`src/rtl/spi_pkg.sv`:
```
// rtl/spi_pkg.sv - shared state encoding and sizing helper for the SPI master
package spi_pkg;

  typedef enum logic [2:0] {IDLE, LEAD, XFER, TRAIL, DONE} spi_state_t;

  // Edge counter must hold every edge number 0..2*data_w
  function automatic int edge_cnt_w(input int data_w);
    return $clog2(2 * data_w + 1);
  endfunction

endpackage

```
`src/rtl/spi_clk_gen.sv`:
```
// rtl/spi_clk_gen.sv - SCK divider: tick every D clk cycles, registered sck with idle level load
module spi_clk_gen #(
  parameter int DIV_W = 8
) (
  input  logic             clk,
  input  logic             rst,
  input  logic             restart,
  input  logic [DIV_W-1:0] clk_div,
  input  logic             run,
  input  logic             load_idle,
  input  logic             cpol,
  input  logic             toggle,
  output logic             tick,
  output logic             sck
);

  logic [DIV_W-1:0] reload;
  logic [DIV_W-1:0] cnt;

  assign tick = run && (cnt == '0);

  // A divider of 0 behaves as 1, so the reload value saturates at 0
  always_ff @(posedge clk) begin
    if (rst) begin
      reload <= '0;
      cnt    <= '0;
    end else if (restart) begin
      reload <= (clk_div == '0) ? '0 : clk_div - DIV_W'(1);
      cnt    <= (clk_div == '0) ? '0 : clk_div - DIV_W'(1);
    end else if (tick) begin
      cnt <= reload;
    end else if (cnt != '0) begin
      cnt <= cnt - DIV_W'(1);
    end
  end

  always_ff @(posedge clk) begin
    if (rst) begin
      sck <= 1'b0;
    end else if (load_idle) begin
      sck <= cpol;
    end else if (toggle) begin
      sck <= ~sck;
    end
  end

endmodule

```
`src/rtl/spi_master_param.sv`:
```
// rtl/spi_master_param.sv - parametrised full-duplex SPI master (optional SPI_LOOPBACK_EN internal loopback)
module spi_master_param
  import spi_pkg::*;
#(
  parameter int  DATA_W = 8,
  parameter int  NUM_SS = 4,
  parameter int  DIV_W  = 8,
  localparam int SS_W   = (NUM_SS > 1) ? $clog2(NUM_SS) : 1
) (
  input  logic              clk,
  input  logic              rst,
  input  logic              start,
  input  logic [DATA_W-1:0] tx_data,
  input  logic [SS_W-1:0]   ss_sel,
  input  logic              cpol,
  input  logic              cpha,
  input  logic              lsb_first,
  input  logic [DIV_W-1:0]  clk_div,
  output logic              busy,
  output logic              done,
  output logic [DATA_W-1:0] rx_data,
  output logic              sck,
  output logic              mosi,
  input  logic              miso,
`ifdef SPI_LOOPBACK_EN
  input  logic              loopback,
`endif
  output logic [NUM_SS-1:0] ss_n
);

  localparam int EW = edge_cnt_w(DATA_W);

  spi_state_t        state, next_state;
  logic              accept, tick, run, load_idle, toggle;
  logic              sample_now, shift_now, last_edge, sample_bit;
  logic [EW-1:0]     edge_cnt, edge_num;
  logic              cpha_q, lsb_q;
  logic [DATA_W-1:0] tx_sr, rx_sr;

  function automatic logic [NUM_SS-1:0] ss_decode(input logic [SS_W-1:0] sel);
    for (int i = 0; i < NUM_SS; i++) begin
      ss_decode[i] = (32'(sel) != i);
    end
  endfunction

`ifdef SPI_LOOPBACK_EN
  assign sample_bit = loopback ? mosi : miso;
`else
  assign sample_bit = miso;
`endif

  assign run       = (state == LEAD) || (state == XFER) || (state == TRAIL);
  assign busy      = run;
  assign done      = (state == DONE);
  assign accept    = start && ((state == IDLE) || (state == DONE));
  assign load_idle = (state == IDLE) || accept;
  assign toggle    = (state == XFER) && tick;
  assign edge_num  = edge_cnt + EW'(1);
  assign last_edge = (edge_num == EW'(2 * DATA_W));

  // Odd edges sample when cpha=0, even edges when cpha=1; shifting uses the other parity
  assign sample_now = toggle && (edge_num[0] != cpha_q);
  assign shift_now  = toggle && (edge_num[0] == cpha_q) &&
                      (cpha_q ? (edge_num >= EW'(3)) : (edge_num <= EW'(2 * DATA_W - 2)));

  spi_clk_gen #(.DIV_W(DIV_W)) u_clk_gen (
    .clk       (clk),
    .rst       (rst),
    .restart   (accept),
    .clk_div   (clk_div),
    .run       (run),
    .load_idle (load_idle),
    .cpol      (cpol),
    .toggle    (toggle),
    .tick      (tick),
    .sck       (sck)
  );

  always_ff @(posedge clk) begin
    if (rst) state <= IDLE;
    else     state <= next_state;
  end

  always_comb begin
    next_state = state;
    case (state)
      IDLE:    if (start) next_state = LEAD;
      LEAD:    if (tick) next_state = XFER;
      XFER:    if (tick && last_edge) next_state = TRAIL;
      TRAIL:   if (tick) next_state = DONE;
      DONE:    next_state = start ? LEAD : IDLE;
      default: next_state = IDLE;
    endcase
  end

  always_ff @(posedge clk) begin
    if (rst) begin
      cpha_q   <= 1'b0;
      lsb_q    <= 1'b0;
      tx_sr    <= '0;
      rx_sr    <= '0;
      rx_data  <= '0;
      mosi     <= 1'b0;
      ss_n     <= '1;
      edge_cnt <= '0;
    end else begin
      if (accept) begin
        cpha_q   <= cpha;
        lsb_q    <= lsb_first;
        tx_sr    <= tx_data;
        rx_sr    <= '0;
        mosi     <= lsb_first ? tx_data[0] : tx_data[DATA_W-1];
        ss_n     <= ss_decode(ss_sel);
        edge_cnt <= '0;
      end
      if (toggle) begin
        edge_cnt <= last_edge ? '0 : edge_num;
      end
      if (sample_now) begin
        rx_sr <= lsb_q ? {sample_bit, rx_sr[DATA_W-1:1]} : {rx_sr[DATA_W-2:0], sample_bit};
      end
      if (shift_now) begin
        tx_sr <= lsb_q ? (tx_sr >> 1) : (tx_sr << 1);
        mosi  <= lsb_q ? tx_sr[1] : tx_sr[DATA_W-2];
      end
      if ((state == TRAIL) && tick) begin
        ss_n    <= '1;
        rx_data <= rx_sr;
      end
    end
  end

endmodule

```
`config.mk`:
```
export PLATFORM = ihp-sg13g2
export DESIGN_NAME = spi_master_param
export DESIGN_NICKNAME = d
export VERILOG_FILES = /design/src/rtl/spi_pkg.sv /design/src/rtl/spi_clk_gen.sv /design/src/rtl/spi_master_param.sv
export SDC_FILE = /design/constraint.sdc
export NUM_CORES = 1
export LEC_CHECK = 0
export BUFFER_PORTS_ARGS = -buffer_cell sg13g2_buf_4
export CAP_MARGIN = 20
export CORE_MARGIN = 25
export CORE_UTILIZATION = 36
export DETAILED_ROUTE_END_ITERATION = 7
export PLACE_DENSITY_LB_ADDON = 0.08
export SLEW_MARGIN = 10
export SYNTH_ARGS = -nofsm -noshare
export SYNTH_HDL_FRONTEND = slang
export SYNTH_HIERARCHICAL = 1
export SYNTH_SLANG_ARGS = --single-unit
```
`constraint.sdc`:
```
create_clock -name clk -period 1.8 [get_ports clk]
set_clock_uncertainty 0.15 [all_clocks]
set_input_delay 0.27 -clock clk [delete_from_list [all_inputs] [get_ports clk]]
set_output_delay 0.27 -clock clk [all_outputs]
set_load 0.05 [all_outputs]
```
**Word level (Yosys, flattened, before mapping)**

Cells that the tools add are included.

- Bits in registers: 56
- Output and inout bits: 16
- Input port bits: 25

- Mux-type cells: 26
- Bitwise operators: 1
- Add/subtract/negate cells: 3
- Reduce and logical (&&, ||, !) cells: 24
- Order comparisons: 2
- Equality and inequality tests: 14

Operator list:

| cell | number |
|---|---|
| $mux 8 | 10 |
| $logic_not 8->1 | 2 |
| $sub 8x1->8 const B | 2 |
| $mux 5 | 3 |
| $pmux 3 s5 | 1 |
| $mux 3 | 4 |
| $ne 2x2->1 const B | 5 |
| $reduce_bool 2->1 | 5 |
| $logic_and 1x1->1 | 8 |
| $mux 1 | 8 |
| $reduce_bool 8->1 | 1 |
| $eq 3x2->1 const B | 2 |
| $add 5x1->5 const B | 1 |
| $eq 5x5->1 const B | 1 |
| $ge 5x2->1 const B | 1 |
| $le 5x4->1 const B | 1 |
| $logic_or 1x1->1 | 4 |
| $ne 2x1->1 const B | 2 |
| $reduce_and 4->1 | 1 |
| $eq 3x1->1 const B | 1 |
| $eq 3x3->1 const B | 1 |
| $logic_not 3->1 | 1 |
| $reduce_bool 3->1 | 1 |
| $reduce_or 2->1 | 1 |
| 3 further kinds | 3 |

**Depth between registers and ports, before layout**

Gate-level depths: netlist (run 1).

- Word-level depth: 8
- Mapped depth: 13
- Gate-level depth less buffers: 11

**Cells and area by module**

The synthesis (run 1) kept the hierarchy.

Modules (own cells, without submodules):

| module | sequential area each (um^2) | cells an instance | instances | area each (um^2) |
|---|---|---|---|---|
| spi_master_param | 1910.6 | 236 | 1 | 3915.5 |
| spi_clk_gen | 832.8 | 124 | 1 | 1839.8 |

**Worst setup path after synthesis (run 1)**

Ideal clock, no wire load.

- Kind: register to register
- Start: register state[1]
- End: register tx_sr[0]
- Path buffers: 2
- Setup time: 126 ps
- Data required time: 1524 ps
- Slack: -338 ps
- Stages on the path, launching flop included: 13
- Data arrival time: 1862 ps
- Cell sequence: dfrbpq_1 > nor2_1 > nor2_1 > nand4_1 > inv_1 > nand2_2 > or3_1 > buf_4 > inv_8 > and3_1 > buf_8 > nand4_1 > a21oi_1

- Cells in the longest elaborated chain, start to end: 8
- Elaborated cells on any way between the ends: 15
- Classes of those cells: 4 x eq/ne; 1 x mux; 10 x reduce/logical

Ends and longest elaborated chain:

| element | line | source |
|---|---|---|
| start: declaration | spi_master_param.sv:33 | `spi_state_t state, next_state;` |
| start signal: assignment | spi_master_param.sv:81 | `else state <= next_state;` |
| $eq 3x1->1 or $eq 3x2->1 (tied branches) | spi_master_param.sv:52 | `assign run = (state == LEAD) \|\| (state == XFER) \|\| (state == TRAIL);` |
| $logic_or 1x1->1 | spi_master_param.sv:52 |  |
| $logic_or 1x1->1 (*) | spi_master_param.sv:52 |  |
| via busy | spi_master_param.sv:19 | `output logic busy,` |
| $logic_and 1x1->1 (*) | spi_clk_gen.sv:20 | `assign tick = run && (cnt == '0);` |
| via tick | spi_master_param.sv:34 | `logic accept, tick, run, load_idle, toggle;` |
| $logic_and 1x1->1 (*) | spi_master_param.sv:57 | `assign toggle = (state == XFER) && tick;` |
| $logic_and 1x1->1 (*) (2 in series) | spi_master_param.sv:63 | `assign shift_now = toggle && (edge_num[0] == cpha_q) &&` |
| $mux 8 or $reduce_bool 2->1 (tied branches) | - |  |
| end signal: assignment | spi_master_param.sv:110 | `tx_sr <= tx_data;` |
| end signal: assignment | spi_master_param.sv:123 | `tx_sr <= lsb_q ? (tx_sr >> 1) : (tx_sr << 1);` |
| end: declaration | spi_master_param.sv:38 | `logic [DATA_W-1:0] tx_sr, rx_sr;` |

The timed path passes the listed nets; every way through them passes the cells marked *.
A chain may end at the register's enable or synchronous reset.

**Worst setup path after layout (run 1)**

- Start: register u_clk_gen.cnt[2]
- End: register mosi

- Cells in the longest elaborated chain, start to end: 6
- Elaborated cells on any way between the ends: 7
- Classes of those cells: 1 x mux; 6 x reduce/logical

Ends and longest elaborated chain:

| element | line | source |
|---|---|---|
| start: declaration | spi_clk_gen.sv:18 | `logic [DIV_W-1:0] cnt;` |
| start signal: assignment | spi_clk_gen.sv:29 | `cnt <= (clk_div == '0) ? '0 : clk_div - DIV_W'(1);` |
| start signal: assignment | spi_clk_gen.sv:31 | `cnt <= reload;` |
| start signal: assignment | spi_clk_gen.sv:33 | `cnt <= cnt - DIV_W'(1);` |
| $logic_not 8->1 (*) | spi_clk_gen.sv:20 |  |
| $logic_and 1x1->1 (*) | spi_clk_gen.sv:20 |  |
| via tick | spi_master_param.sv:34 |  |
| $logic_and 1x1->1 (*) | spi_master_param.sv:57 |  |
| $logic_and 1x1->1 (*) (2 in series) | spi_master_param.sv:63 |  |
| $mux 1 or $reduce_bool 2->1 (tied branches) | - |  |
| end signal: assignment | spi_master_param.sv:112 | `mosi <= lsb_first ? tx_data[0] : tx_data[DATA_W-1];` |
| end signal: assignment | spi_master_param.sv:124 | `mosi <= lsb_q ? tx_sr[1] : tx_sr[DATA_W-2];` |
| end: declaration | spi_master_param.sv:23 | `output logic mosi,` |

Marked as above.

==> impl_metrics.yaml, run 1 <==
sta:
  fin_crit_ps: 1647
  relSlewSlack_pct: 86.09
  rsz0062_at_grt: "false"
  timing.final.max_slew_violations: 0
  achievable-frequency_mhz: 607.3
  tightestPinTransition_ps: 348.8
  setup_viol_count_final: 0
  max_fanout_violation_count: 0
  post-route-period-util_pct: 91.47
  holdWs_ps: 52.78
  finalHoldViolCount: 0
detailed_routing:
  detailroute.wirelength.metal3_mm: 5.137
  drc_errors: 0
  wl_metal2_mm: 6.091
  routed_wl_mm: 11.30
  drt_pre_antenna_iters: 4
  detailed_route_via_count: 2740
  metal4_wirelength_um: 73
  drt-initial-drc-count: 165
  avgRoutedWirePerCell_um: 23.11
  number_of_routed_nets_with_antenna_violations: 0
  viasPerCell: 5.603
die:
  design.core.area_um2: 15690
  start_util_pct: 36.69
  die_height_um: 176.4
  pin_count: 41
  row_count: 33
  dieArea_um2: 31130
  nWellTaps: 0
  die_width_um: 176.4
global_route:
  grt_first_pass_wirelength_mm: 18.44
  grt_antenna_before_repair: 0
  first_global_vias: 2897
  grt_start_max_net_pins: 9
  globalRoute.busiestLayer: "Metal2"
  total_track_usage_pct: 5.083
  grt.overflow.total: 0
  metal4_usage_in_global_routing_pct: 0
  grtUsagemetal3_pct: 8.333
  metal2_usage_pct: 12.44
clock_network:
  number_of_hold_buffers_added_after_cts: 0
  cts_tree: "done"
  cts-htree-levels: 3
  cts_inserted_buffers: 9
  cts_root_buf: "sg13g2_buf_4"
  insertion_delay_ps: 240
  max-clock-path-buffers: 2
  clock_tree_sinks: 56
  worst_setup_hold_path_clk_slew_ps: 60
power:
  pwr_density_cell_nw_per_um2: 383.0
  p_leak_nw: 563.8
  power_frac_seq_pct: 67.0
  netSwitchingFraction_pct: 19.78
  internal_power_w: 0.002160
  netSwitchingPower_w: 0.0005329
  vdd.ir_drop.worst_mv: 3.896
  power.clock.fraction_pct: 19.0
  combPwrFrac_pct: 14.0
worst_setup_path:
  critPathLaunchType: "flip-flop"
  worstPathRequired_ps: 1760
  path_class: "reg -> reg"
  path_max_fanout: 4
  critical_path_arrival_ps: 1610
  crit_path_end_kind: "flip-flop"
cells_and_area:
  final-instance-count-excl-fill: 489
  synthToLayoutAreaGrowth_pct: 22.19
  sequential_cell_area_um2: 2749
  nets: 509
  n_fill_cell: 989
  antenna-diode-count: 0
  multiInputGateArea_um2: 2713
  final_core_util_pct: 44.83
  drive_above_1_share_pct: 13.70
placement:
  placed_cells_incl_taps: 470
  hpwl_mm: 8.767
  placement.io_buffers: 40
  place_congestion: 0.4879
synth:
  netlist_instances: 360
  ys_ff_latch: 56
  synth.avg_cell_area_um2: 15.99
  syn-cell-area_um2: 5755
  yosysSeqAreaShare_pct: 47.67
  ys_warn_count: 4
  synth.distinct_cells: 35
  synth_top_flop_cell: "sg13g2_dfrbpq_1"
run:
  max_cap_viol_count: 0
run_status:
  outcome: "finished, final reports clean"
min_path:
  min_path_type: "in -> reg"
==> critical path, stage by stage, from the launching register on <==
cell and delay (ps):
sg13g2_dfrbpq_2 210, sg13g2_nor4_2 170, sg13g2_nand4_1 190, sg13g2_inv_2 80
sg13g2_nand2_2 60, sg13g2_or3_1 220, sg13g2_inv_8 40, sg13g2_nand3_1 90
sg13g2_buf_1 100, sg13g2_or3_1 140, sg13g2_a21oi_1 80
==> stage by stage <==
step	power [W]	instance area, um^2	setup slack [ps]	setup TNS (ps)
2_1_floorplan	0.002076	6156	-49.37	-209.8
3_3_place_gp	0.002204	6795	102.2	0
5_1_grt	0.002815	7033	5.318	0
3_5_place_dp	0.002205	6795	-47.96	-236.6
6_report	0.002694	7033	153.5	0
4_1_cts	0.002715	6985	2.658	0
==> power groups by stage <==
stage	sequential (W)	combinational (W)	clock [W]
2_1_floorplan	0.00183	0.000249	0
3_3_place_gp	0.00183	0.000378	0
3_5_place_dp	0.00183	0.000377	0
4_1_cts	0.00180	0.000381	0.000533
5_1_grt	0.00181	0.000427	0.000580
6_report	0.00180	0.000378	0.000512
==> cell usage in the layout (no fill, tap or decap) <==
master           Yosys  layout
sg13g2_a221oi_1     10      10
sg13g2_nor4_1        2       2
sg13g2_buf_8         2       1
sg13g2_inv_1        11      10
sg13g2_and2_1       14      14
sg13g2_and3_2        0       1
sg13g2_a21oi_1      49      49
sg13g2_or2_1         3       3
sg13g2_and4_1        1       1
sg13g2_or4_2         1       1
sg13g2_nand3b_1      4       4
sg13g2_or3_1         5       5
sg13g2_or4_1         3       3
sg13g2_nor2_1       23      20
sg13g2_tiehi         2      56
sg13g2_nand2_1      31      31
sg13g2_dfrbpq_2      0       3
sg13g2_nand4_1       5       5
sg13g2_nor2b_1       6       6
sg13g2_nand2b_1      7       7
sg13g2_nor2_2        0       3
sg13g2_xnor2_1       3       3
sg13g2_nand3_1      23      23
sg13g2_a21oi_2       1       1
sg13g2_buf_1        11      44
sg13g2_inv_8         1       1
sg13g2_buf_4         2      50
sg13g2_buf_2         6       1
sg13g2_nor3_1       26      26
sg13g2_nand2_2       2       2
sg13g2_o21ai_1      22      22
sg13g2_inv_2         1       2
sg13g2_nor4_2        1       1
sg13g2_mux2_1       19      19
sg13g2_dfrbpq_1     56      53
sg13g2_a21o_1        4       4
sg13g2_xor2_1        2       2
==> metal layers <==
layer	vias up	share of wire, %
Metal2	1212	54
Metal5	-	0
Metal1	1516	-
Metal3	12	45
Metal4	0	0.65
==> area by class of cell <==
cell class                      instances  share of cell area [%]
Inverter                               13                   1.238
Clock buffer                           16                   2.580
Sequential cell                        56                   39.09
Timing Repair Buffer                   80                   12.75
Multi-Input combinational cell        268                   38.57
Tie cell                               56                   5.779
==> synth_stat cells (4+ instances only) <==
library cell | instances | share of area (%)
sg13g2_a21o_1 | 4 | 0.88
sg13g2_nand3_1 | 23 | 3.6
sg13g2_buf_1 | 11 | 1.4
sg13g2_inv_1 | 11 | 1.0
sg13g2_nand2b_1 | 7 | 1.1
sg13g2_mux2_1 | 19 | 6.0
sg13g2_dfrbpq_1 | 56 | 48
sg13g2_nor3_1 | 26 | 4.1
sg13g2_buf_2 | 6 | 0.95
sg13g2_o21ai_1 | 22 | 3.5
sg13g2_nand3b_1 | 4 | 0.88
sg13g2_nand4_1 | 5 | 0.95
sg13g2_nor2b_1 | 6 | 0.95
sg13g2_nand2_1 | 31 | 3.9
sg13g2_nor2_1 | 23 | 2.9
sg13g2_and2_1 | 14 | 2.2
sg13g2_a221oi_1 | 10 | 2.5
sg13g2_or3_1 | 5 | 1.1
sg13g2_a21oi_1 | 49 | 7.7
==> cells by family (layout without fill, tap and decap cells) <==
group | Yosys count | count (layout) | share of synthesized area, %
AO/OA/AOI/OAI | 86 | 86 | 14.85
XOR/XNOR | 5 | 5 | 1.261
other | 2 | 56 | 0.2522
flip-flops | 56 | 56 | 47.67
buffers and inverters | 34 | 109 | 5.139
multiplexers | 19 | 19 | 5.990
AND/OR/NAND/NOR | 158 | 158 | 24.84
==> sequential cells by signal, summed over array words and instances (netlist names) <==
| signal | count |
|---|---|
| rx_sr | 8 |
| mosi | 1 |
| ss_n | 4 |
| rx_data | 8 |
| cpha_q | 1 |
| edge_cnt | 5 |
| state | 3 |
| lsb_q | 1 |
| u_clk_gen/cnt | 8 |
| tx_sr | 8 |
| u_clk_gen/sck | 1 |
| u_clk_gen/reload | 8 |
==> what timing repair did <==
action                     CTS  global route
resized for setup            1            10
setup buffers                1             2
setup endpoints to repair   13            21
pin swaps                    1             4
==> path summary, 6_finish.rpt <==
kind | startpoint | end | slack, ps | depth (start not counted)
worst max register to register | u_clk_gen/cnt[2] | mosi | 150 | 10
worst min-delay path | rst | edge_cnt[4] | 50 | 2
worst min register to register | rx_data[6] | rx_data[6] | 160 | 2
worst max-delay path | u_clk_gen/cnt[2] | mosi | 150 | 10
Power figures use the tool's default switching activity.
==> inputs of run 2 (changes only) <==
--- a/config.mk
+++ b/config.mk
@@ -5,7 +5,7 @@
 export SDC_FILE = /design/constraint.sdc
 export NUM_CORES = 1
 export LEC_CHECK = 0
-export BUFFER_PORTS_ARGS = -buffer_cell sg13g2_buf_4
+export BUFFER_PORTS_ARGS = -buffer_cell sg13g2_buf_2
 export CAP_MARGIN = 20
 export CORE_MARGIN = 25
 export CORE_UTILIZATION = 36
==> run 2 against run 1 <==
Net effect:
- critical path depth stayed put
- sequential share of layout area is 1.0 points higher
- total power is 0.29% lower
- sequential power hardly changed
- critical endpoint is now tx_sr[4]
- critical path type unchanged
- fmax is 1.9% lower
- first-iteration DRC count is 9.7% higher
- worst hold slack worse by 4.0 ps
- combinational power is 3% lower
- routed wire length is 1.1% lower
- core utilization is 1.1 points lower
==> impl_metrics.yaml, run 2 (synthesis gave the netlist of run 1 again) <==
run_status:
  outcome: "finished, final reports clean"
worst_setup_path:
  r2r.worst_path.cells: 10
  critical_path.cell_chain: "nor4_2, nand4_1, inv_1, nand2_2, or3_1, inv_8, nand3_1, buf_4, nor3_1, nor3_1"
  path_max_fanout: 6
  path_class: "reg -> reg"
  rrSetupSlack_ps: 120
  cpMostUsedCell: "sg13g2_nor3_1"
  slowest_delay_ps: 220
  crit_path_end_kind: "flip-flop"
  critical_path.slowest_cell: "sg13g2_or3_1"
  critical_path_arrival_ps: 1650
  critPathLaunchType: "flip-flop"
  worstPathRequired_ps: 1770
sta:
  setup_viol_count_final: 0
  final.setup.tns_ps: 0
  fin_crit_ps: 1678
  finalHoldViolCount: 0
  rsz0062_at_grt: "true"
  achievable-frequency_mhz: 595.8
  timing.final.max_slew_violations: 0
  max_fanout_violation_count: 0
  tightestPinTransition_ps: 382.6
  relSlewSlack_pct: 84.74
  post-route-period-util_pct: 93.24
  worst_slack_ps: 121.7
clock_network:
  cts_inserted_buffers: 9
  clock_tree_sinks: 56
  insertion_delay_ps: 240
  cts-htree-levels: 3
  cts_tree: "done"
  max-clock-path-buffers: 2
  cts_root_buf: "sg13g2_buf_4"
  worst_setup_hold_path_clk_slew_ps: 50
power:
  pwr_density_cell_nw_per_um2: 391.8
  internal_power_w: 0.002147
  netSwitchingPower_w: 0.0005382
  power_frac_seq_pct: 67.2
  vdd.ir_drop.worst_mv: 2.959
  combPwrFrac_pct: 13.7
  p_leak_nw: 569.7
  netSwitchingFraction_pct: 20.04
  power.clock.fraction_pct: 19.1
global_route:
  total_track_usage_pct: 5.054
  grt.overflow.total: 0
  grt_first_pass_wirelength_mm: 18.05
  grt_start_max_net_pins: 9
  first_global_vias: 2883
  grt_antenna_before_repair: 0
cells_and_area:
  n_fill_cell: 997
  layout.cells.most_common_list: "sg13g2_tiehi, sg13g2_dfrbpq_1, sg13g2_a21oi_1"
  finalInstanceArea_um2: 6855
  final_core_util_pct: 43.70
  final_common_cell: "sg13g2_tiehi"
  sequential_cell_area_um2: 2751
  antenna-diode-count: 0
  multiInputGateArea_um2: 2723
  synthToLayoutAreaGrowth_pct: 19.10
  drive_above_1_share_pct: 14.69
  nets: 510
die:
  start_util_pct: 36.69
  dieArea_um2: 31130
  die_width_um: 176.4
  nWellTaps: 0
  design.core.area_um2: 15690
  pin_count: 41
  die_height_um: 176.4
  row_count: 33
placement:
  place_area_um2: 6583
  place_congestion: 0.4881
  hpwl_mm: 8.555
  placement.io_buffers: 40
  pre_cts_slack_ps: -24.73
detailed_routing:
  drt_pre_antenna_iters: 4
  drt-initial-drc-count: 181
  drc_errors: 0
  detailed_route_via_count: 2759
  viasPerCell: 5.631
  number_of_routed_nets_with_antenna_violations: 0
  avgRoutedWirePerCell_um: 22.82
  routed_wl_mm: 11.18
run:
  max_cap_viol_count: 0
min_path:
  timing.hold.worst_path_depth: 2
  min_path_type: "in -> reg"
[run 2: cell count changes in the layout (fill, tap and decap cells not counted)]
cell and change:
sg13g2_buf_1 -3, sg13g2_buf_2 +43, sg13g2_buf_4 -40, sg13g2_buf_8 +1
sg13g2_dfrbpq_1 -1, sg13g2_dfrbpq_2 +1, sg13g2_inv_1 +1, sg13g2_inv_2 -1
sg13g2_nor2_1 +1, sg13g2_nor2_2 -1, sg13g2_nor3_1 -2, sg13g2_nor3_2 +2
[run 2: path summary, 6_finish.rpt]
kind	start	end
setup reg to reg	u_clk_gen/cnt[3]	tx_sr[4]
hold reg to reg	rx_data[7]	rx_data[7]
hold / removal	rst	u_clk_gen/reload[3]
setup / recovery	u_clk_gen/cnt[3]	tx_sr[4]
[run 2: cell type report]
type / count / share of cell area, %
Multi-Input combinational cell: 268 / 39.73
Sequential cell: 56 / 40.13
Inverter: 13 / 1.244
Tie cell: 56 / 5.929
Clock buffer: 16 / 2.647
Timing Repair Buffer: 81 / 10.32
[run 2: layer usage]
metal,GRT usage [%],wire length (um),vias to the layer above
Metal5,0,0,-
Metal2,12.29,5976,1226
Metal1,-,-,1519
Metal4,0,42,0
Metal3,8.345,5162,14
[run 2: metrics by stage]
step | std cells | hold slack [ps] | power, W
after floorplan | 414 | 128.2 | 0.002076
after global placement | 469 | 137.2 | 0.002189
after detailed placement | 469 | 139.4 | 0.002193
after CTS | 485 | 39.61 | 0.002710
after global routing | 490 | 29.58 | 0.002810
final | 490 | 48.76 | 0.002686
[run 2: power by group through the flow]
stage	combinational, W	clock, W	sequential, W
2_1_floorplan	0.000249	0	0.00183
3_3_place_gp	0.000362	0	0.00183
3_5_place_dp	0.000365	0	0.00183
4_1_cts	0.000366	0.000543	0.00180
5_1_grt	0.000418	0.000584	0.00181
6_report	0.000368	0.000514	0.00180
[run 2: what timing repair did]
item | in CTS | in global routing
setup endpoints to repair | 8 | 22
setup buffers | 0 | 5
resized for setup | 1 | 9
pin swaps | 0 | 4
hold buffers | 0 | 0
[run 2: worst max-delay path, delay by kind of cell, from the launching register on]
family,cells,cell delay (ps)
buffers and inverters,3,280
flip-flops,1,200
AND/OR/NAND/NOR,7,940
==> inputs of run 3 (changes only) <==
--- a/config.mk
+++ b/config.mk
@@ -10,7 +10,6 @@
 export CORE_MARGIN = 25
 export CORE_UTILIZATION = 36
 export DETAILED_ROUTE_END_ITERATION = 7
-export PLACE_DENSITY_LB_ADDON = 0.08
 export SLEW_MARGIN = 10
 export SYNTH_ARGS = -nofsm -noshare
 export SYNTH_HDL_FRONTEND = slang
==> run 3 against run 2 <==
Net effect:
- combinational power decreased by 2%
- largest power group unchanged
- critical path depth unchanged
- largest cell class unchanged
- first-iteration DRC count decreased by 41%
- register-to-register slack about the same
- global-route usage decreased by 0.41 points
- core utilization decreased by 0.51 points
- fmax decreased by 0.37%
- critical path type unchanged
==> impl_metrics.yaml, run 3 (synthesis gave the netlist of run 1 again) <==
detailed_routing:
  drt-initial-drc-count: 106
  routed_wl_mm: 10.79
  avgRoutedWirePerCell_um: 22.21
  drt_pre_antenna_iters: 4
  drc_errors: 0
  number_of_routed_nets_with_antenna_violations: 0
  detailed_route_via_count: 2789
  viasPerCell: 5.739
power:
  internal_power_w: 0.002140
  power_frac_seq_pct: 67.5
  report.power.total_w: 0.002673
  netSwitchingFraction_pct: 19.90
  combPwrFrac_pct: 13.5
  pwr_density_cell_nw_per_um2: 394.5
  vdd.ir_drop.worst_mv: 5.309
  netSwitchingPower_w: 0.0005319
  p_leak_nw: 576.5
  power.clock.fraction_pct: 19.0
worst_setup_path:
  slowest_delay_ps: 260
  critical_path.slowest_cell: "sg13g2_or3_2"
  crit_start: "u_clk_gen/cnt[2]"
  path_max_fanout: 5
  worstPathRequired_ps: 1760
  critical_path_arrival_ps: 1650
  crit-reg2reg-launch: "u_clk_gen/cnt[2]"
  crit_path_end_kind: "flip-flop"
  critPathLaunchType: "flip-flop"
  path_class: "reg -> reg"
  critical_path.cell_chain: "nor4_2, nand4_1, inv_2, nand2_2, or3_2, inv_8, nand3_1, buf_1, or3_1, a21oi_1"
cells_and_area:
  final_common_cell: "sg13g2_tiehi"
  nets: 506
  n_fill_cell: 996
  sequential_cell_area_um2: 2745
  multiInputGateArea_um2: 2714
  antenna-diode-count: 0
  layout.cells.most_common_list: "sg13g2_tiehi, sg13g2_dfrbpq_1, sg13g2_a21oi_1"
  drive_above_1_share_pct: 13.37
  synthToLayoutAreaGrowth_pct: 17.72
clock_network:
  cts_root_buf: "sg13g2_buf_4"
  max-clock-path-buffers: 2
  cts_inserted_buffers: 9
  cts-htree-levels: 3
  cts_tree: "done"
  clock_tree_sinks: 56
  worst_setup_hold_path_clk_slew_ps: 50
  insertion_delay_ps: 240
global_route:
  total_track_usage_pct: 4.647
  grt.overflow.total: 0
  grt_antenna_before_repair: 0
  first_global_vias: 2700
  grt_first_pass_wirelength_mm: 16.78
  grt_start_max_net_pins: 9
die:
  start_util_pct: 36.69
  nWellTaps: 0
  row_count: 33
  dieArea_um2: 31130
  die_height_um: 176.4
  design.core.area_um2: 15690
  pin_count: 41
  die_width_um: 176.4
sta:
  worst_slack_ps: 115.5
  fin_crit_ps: 1684
  achievable-frequency_mhz: 593.7
  setup_viol_count_final: 0
  final.setup.tns_ps: 0
  finalHoldViolCount: 0
  post-route-period-util_pct: 93.58
  timing.final.max_slew_violations: 0
  relSlewSlack_pct: 86.17
  max_fanout_violation_count: 0
  rsz0062_at_grt: "false"
  tightestPinTransition_ps: 346.7
run:
  max_cap_viol_count: 0
run_status:
  outcome: "finished, final reports clean"
placement:
  hpwl_mm: 8.291
  pre_cts_slack_ps: 3.399
  placement.io_buffers: 40
  place_congestion: 0.4822
min_path:
  holdCritStartpoint: "rst"
  min_path_type: "in -> reg"
-- run 3: repair_timing --
item	4_1_cts	5_1_grt
hold buffers	0	0
gates resized for setup	1	6
endpoints found under the setup margin	3	21
pin swaps	0	1
setup buffers	0	4
-- run 3: routing by layer --
layer   wire, um  vias to the layer above  track usage (%)  part of all wire [%]
Metal5         0                        -                0                     0
Metal4       259                        0                0                   2.4
Metal3      4401                       56            6.980                    41
Metal2      6132                     1220            12.19                    57
Metal1         -                     1513                -                     -
-- run 3: power groups by stage --
stage / sequential (W) / clock, W / combinational, W
finish: 0.00180 / 0.000508 / 0.000362
global route: 0.00181 / 0.000576 / 0.000403
CTS: 0.00180 / 0.000528 / 0.000359
detailed placement: 0.00183 / 0 / 0.000356
global placement: 0.00182 / 0 / 0.000349
floorplan: 0.00183 / 0 / 0.000249
-- run 3: through the flow --
step	instance area, um^2	hold slack [ps]	instances	utilization [%]
global route	6775	23.54	486	43.19
detailed placement	6548	141.6	466	41.74
global placement	6548	135.2	466	41.74
finish	6775	49.57	486	43.19
CTS	6731	39.98	482	42.91
floorplan	6156	128.2	414	-
-- run 3: layout make-up --
| type | count | share of cell area [%] |
|---|---|---|
| Inverter | 13 | 1.285 |
| Timing Repair Buffer | 77 | 9.454 |
| Clock buffer | 16 | 2.678 |
| Tie cell | 56 | 5.999 |
| Multi-Input combinational cell | 268 | 40.06 |
| Sequential cell | 56 | 40.52 |
-- run 3: worst paths after layout --
path	end	slack [ps]	cells after the start
max reg2reg	mosi	120	10
min	u_clk_gen/reload[1]	50	2
max	mosi	120	10
min reg2reg	rx_data[4]	150	2
-- run 3: critical path, delay by kind of cell (launching register included) --
family / cells / cell delay [ps]
and+or+nand+nor: 6 / 920
AOI/OAI and AO/OA: 1 / 70
buffers and inverters: 3 / 220
DFF: 1 / 210
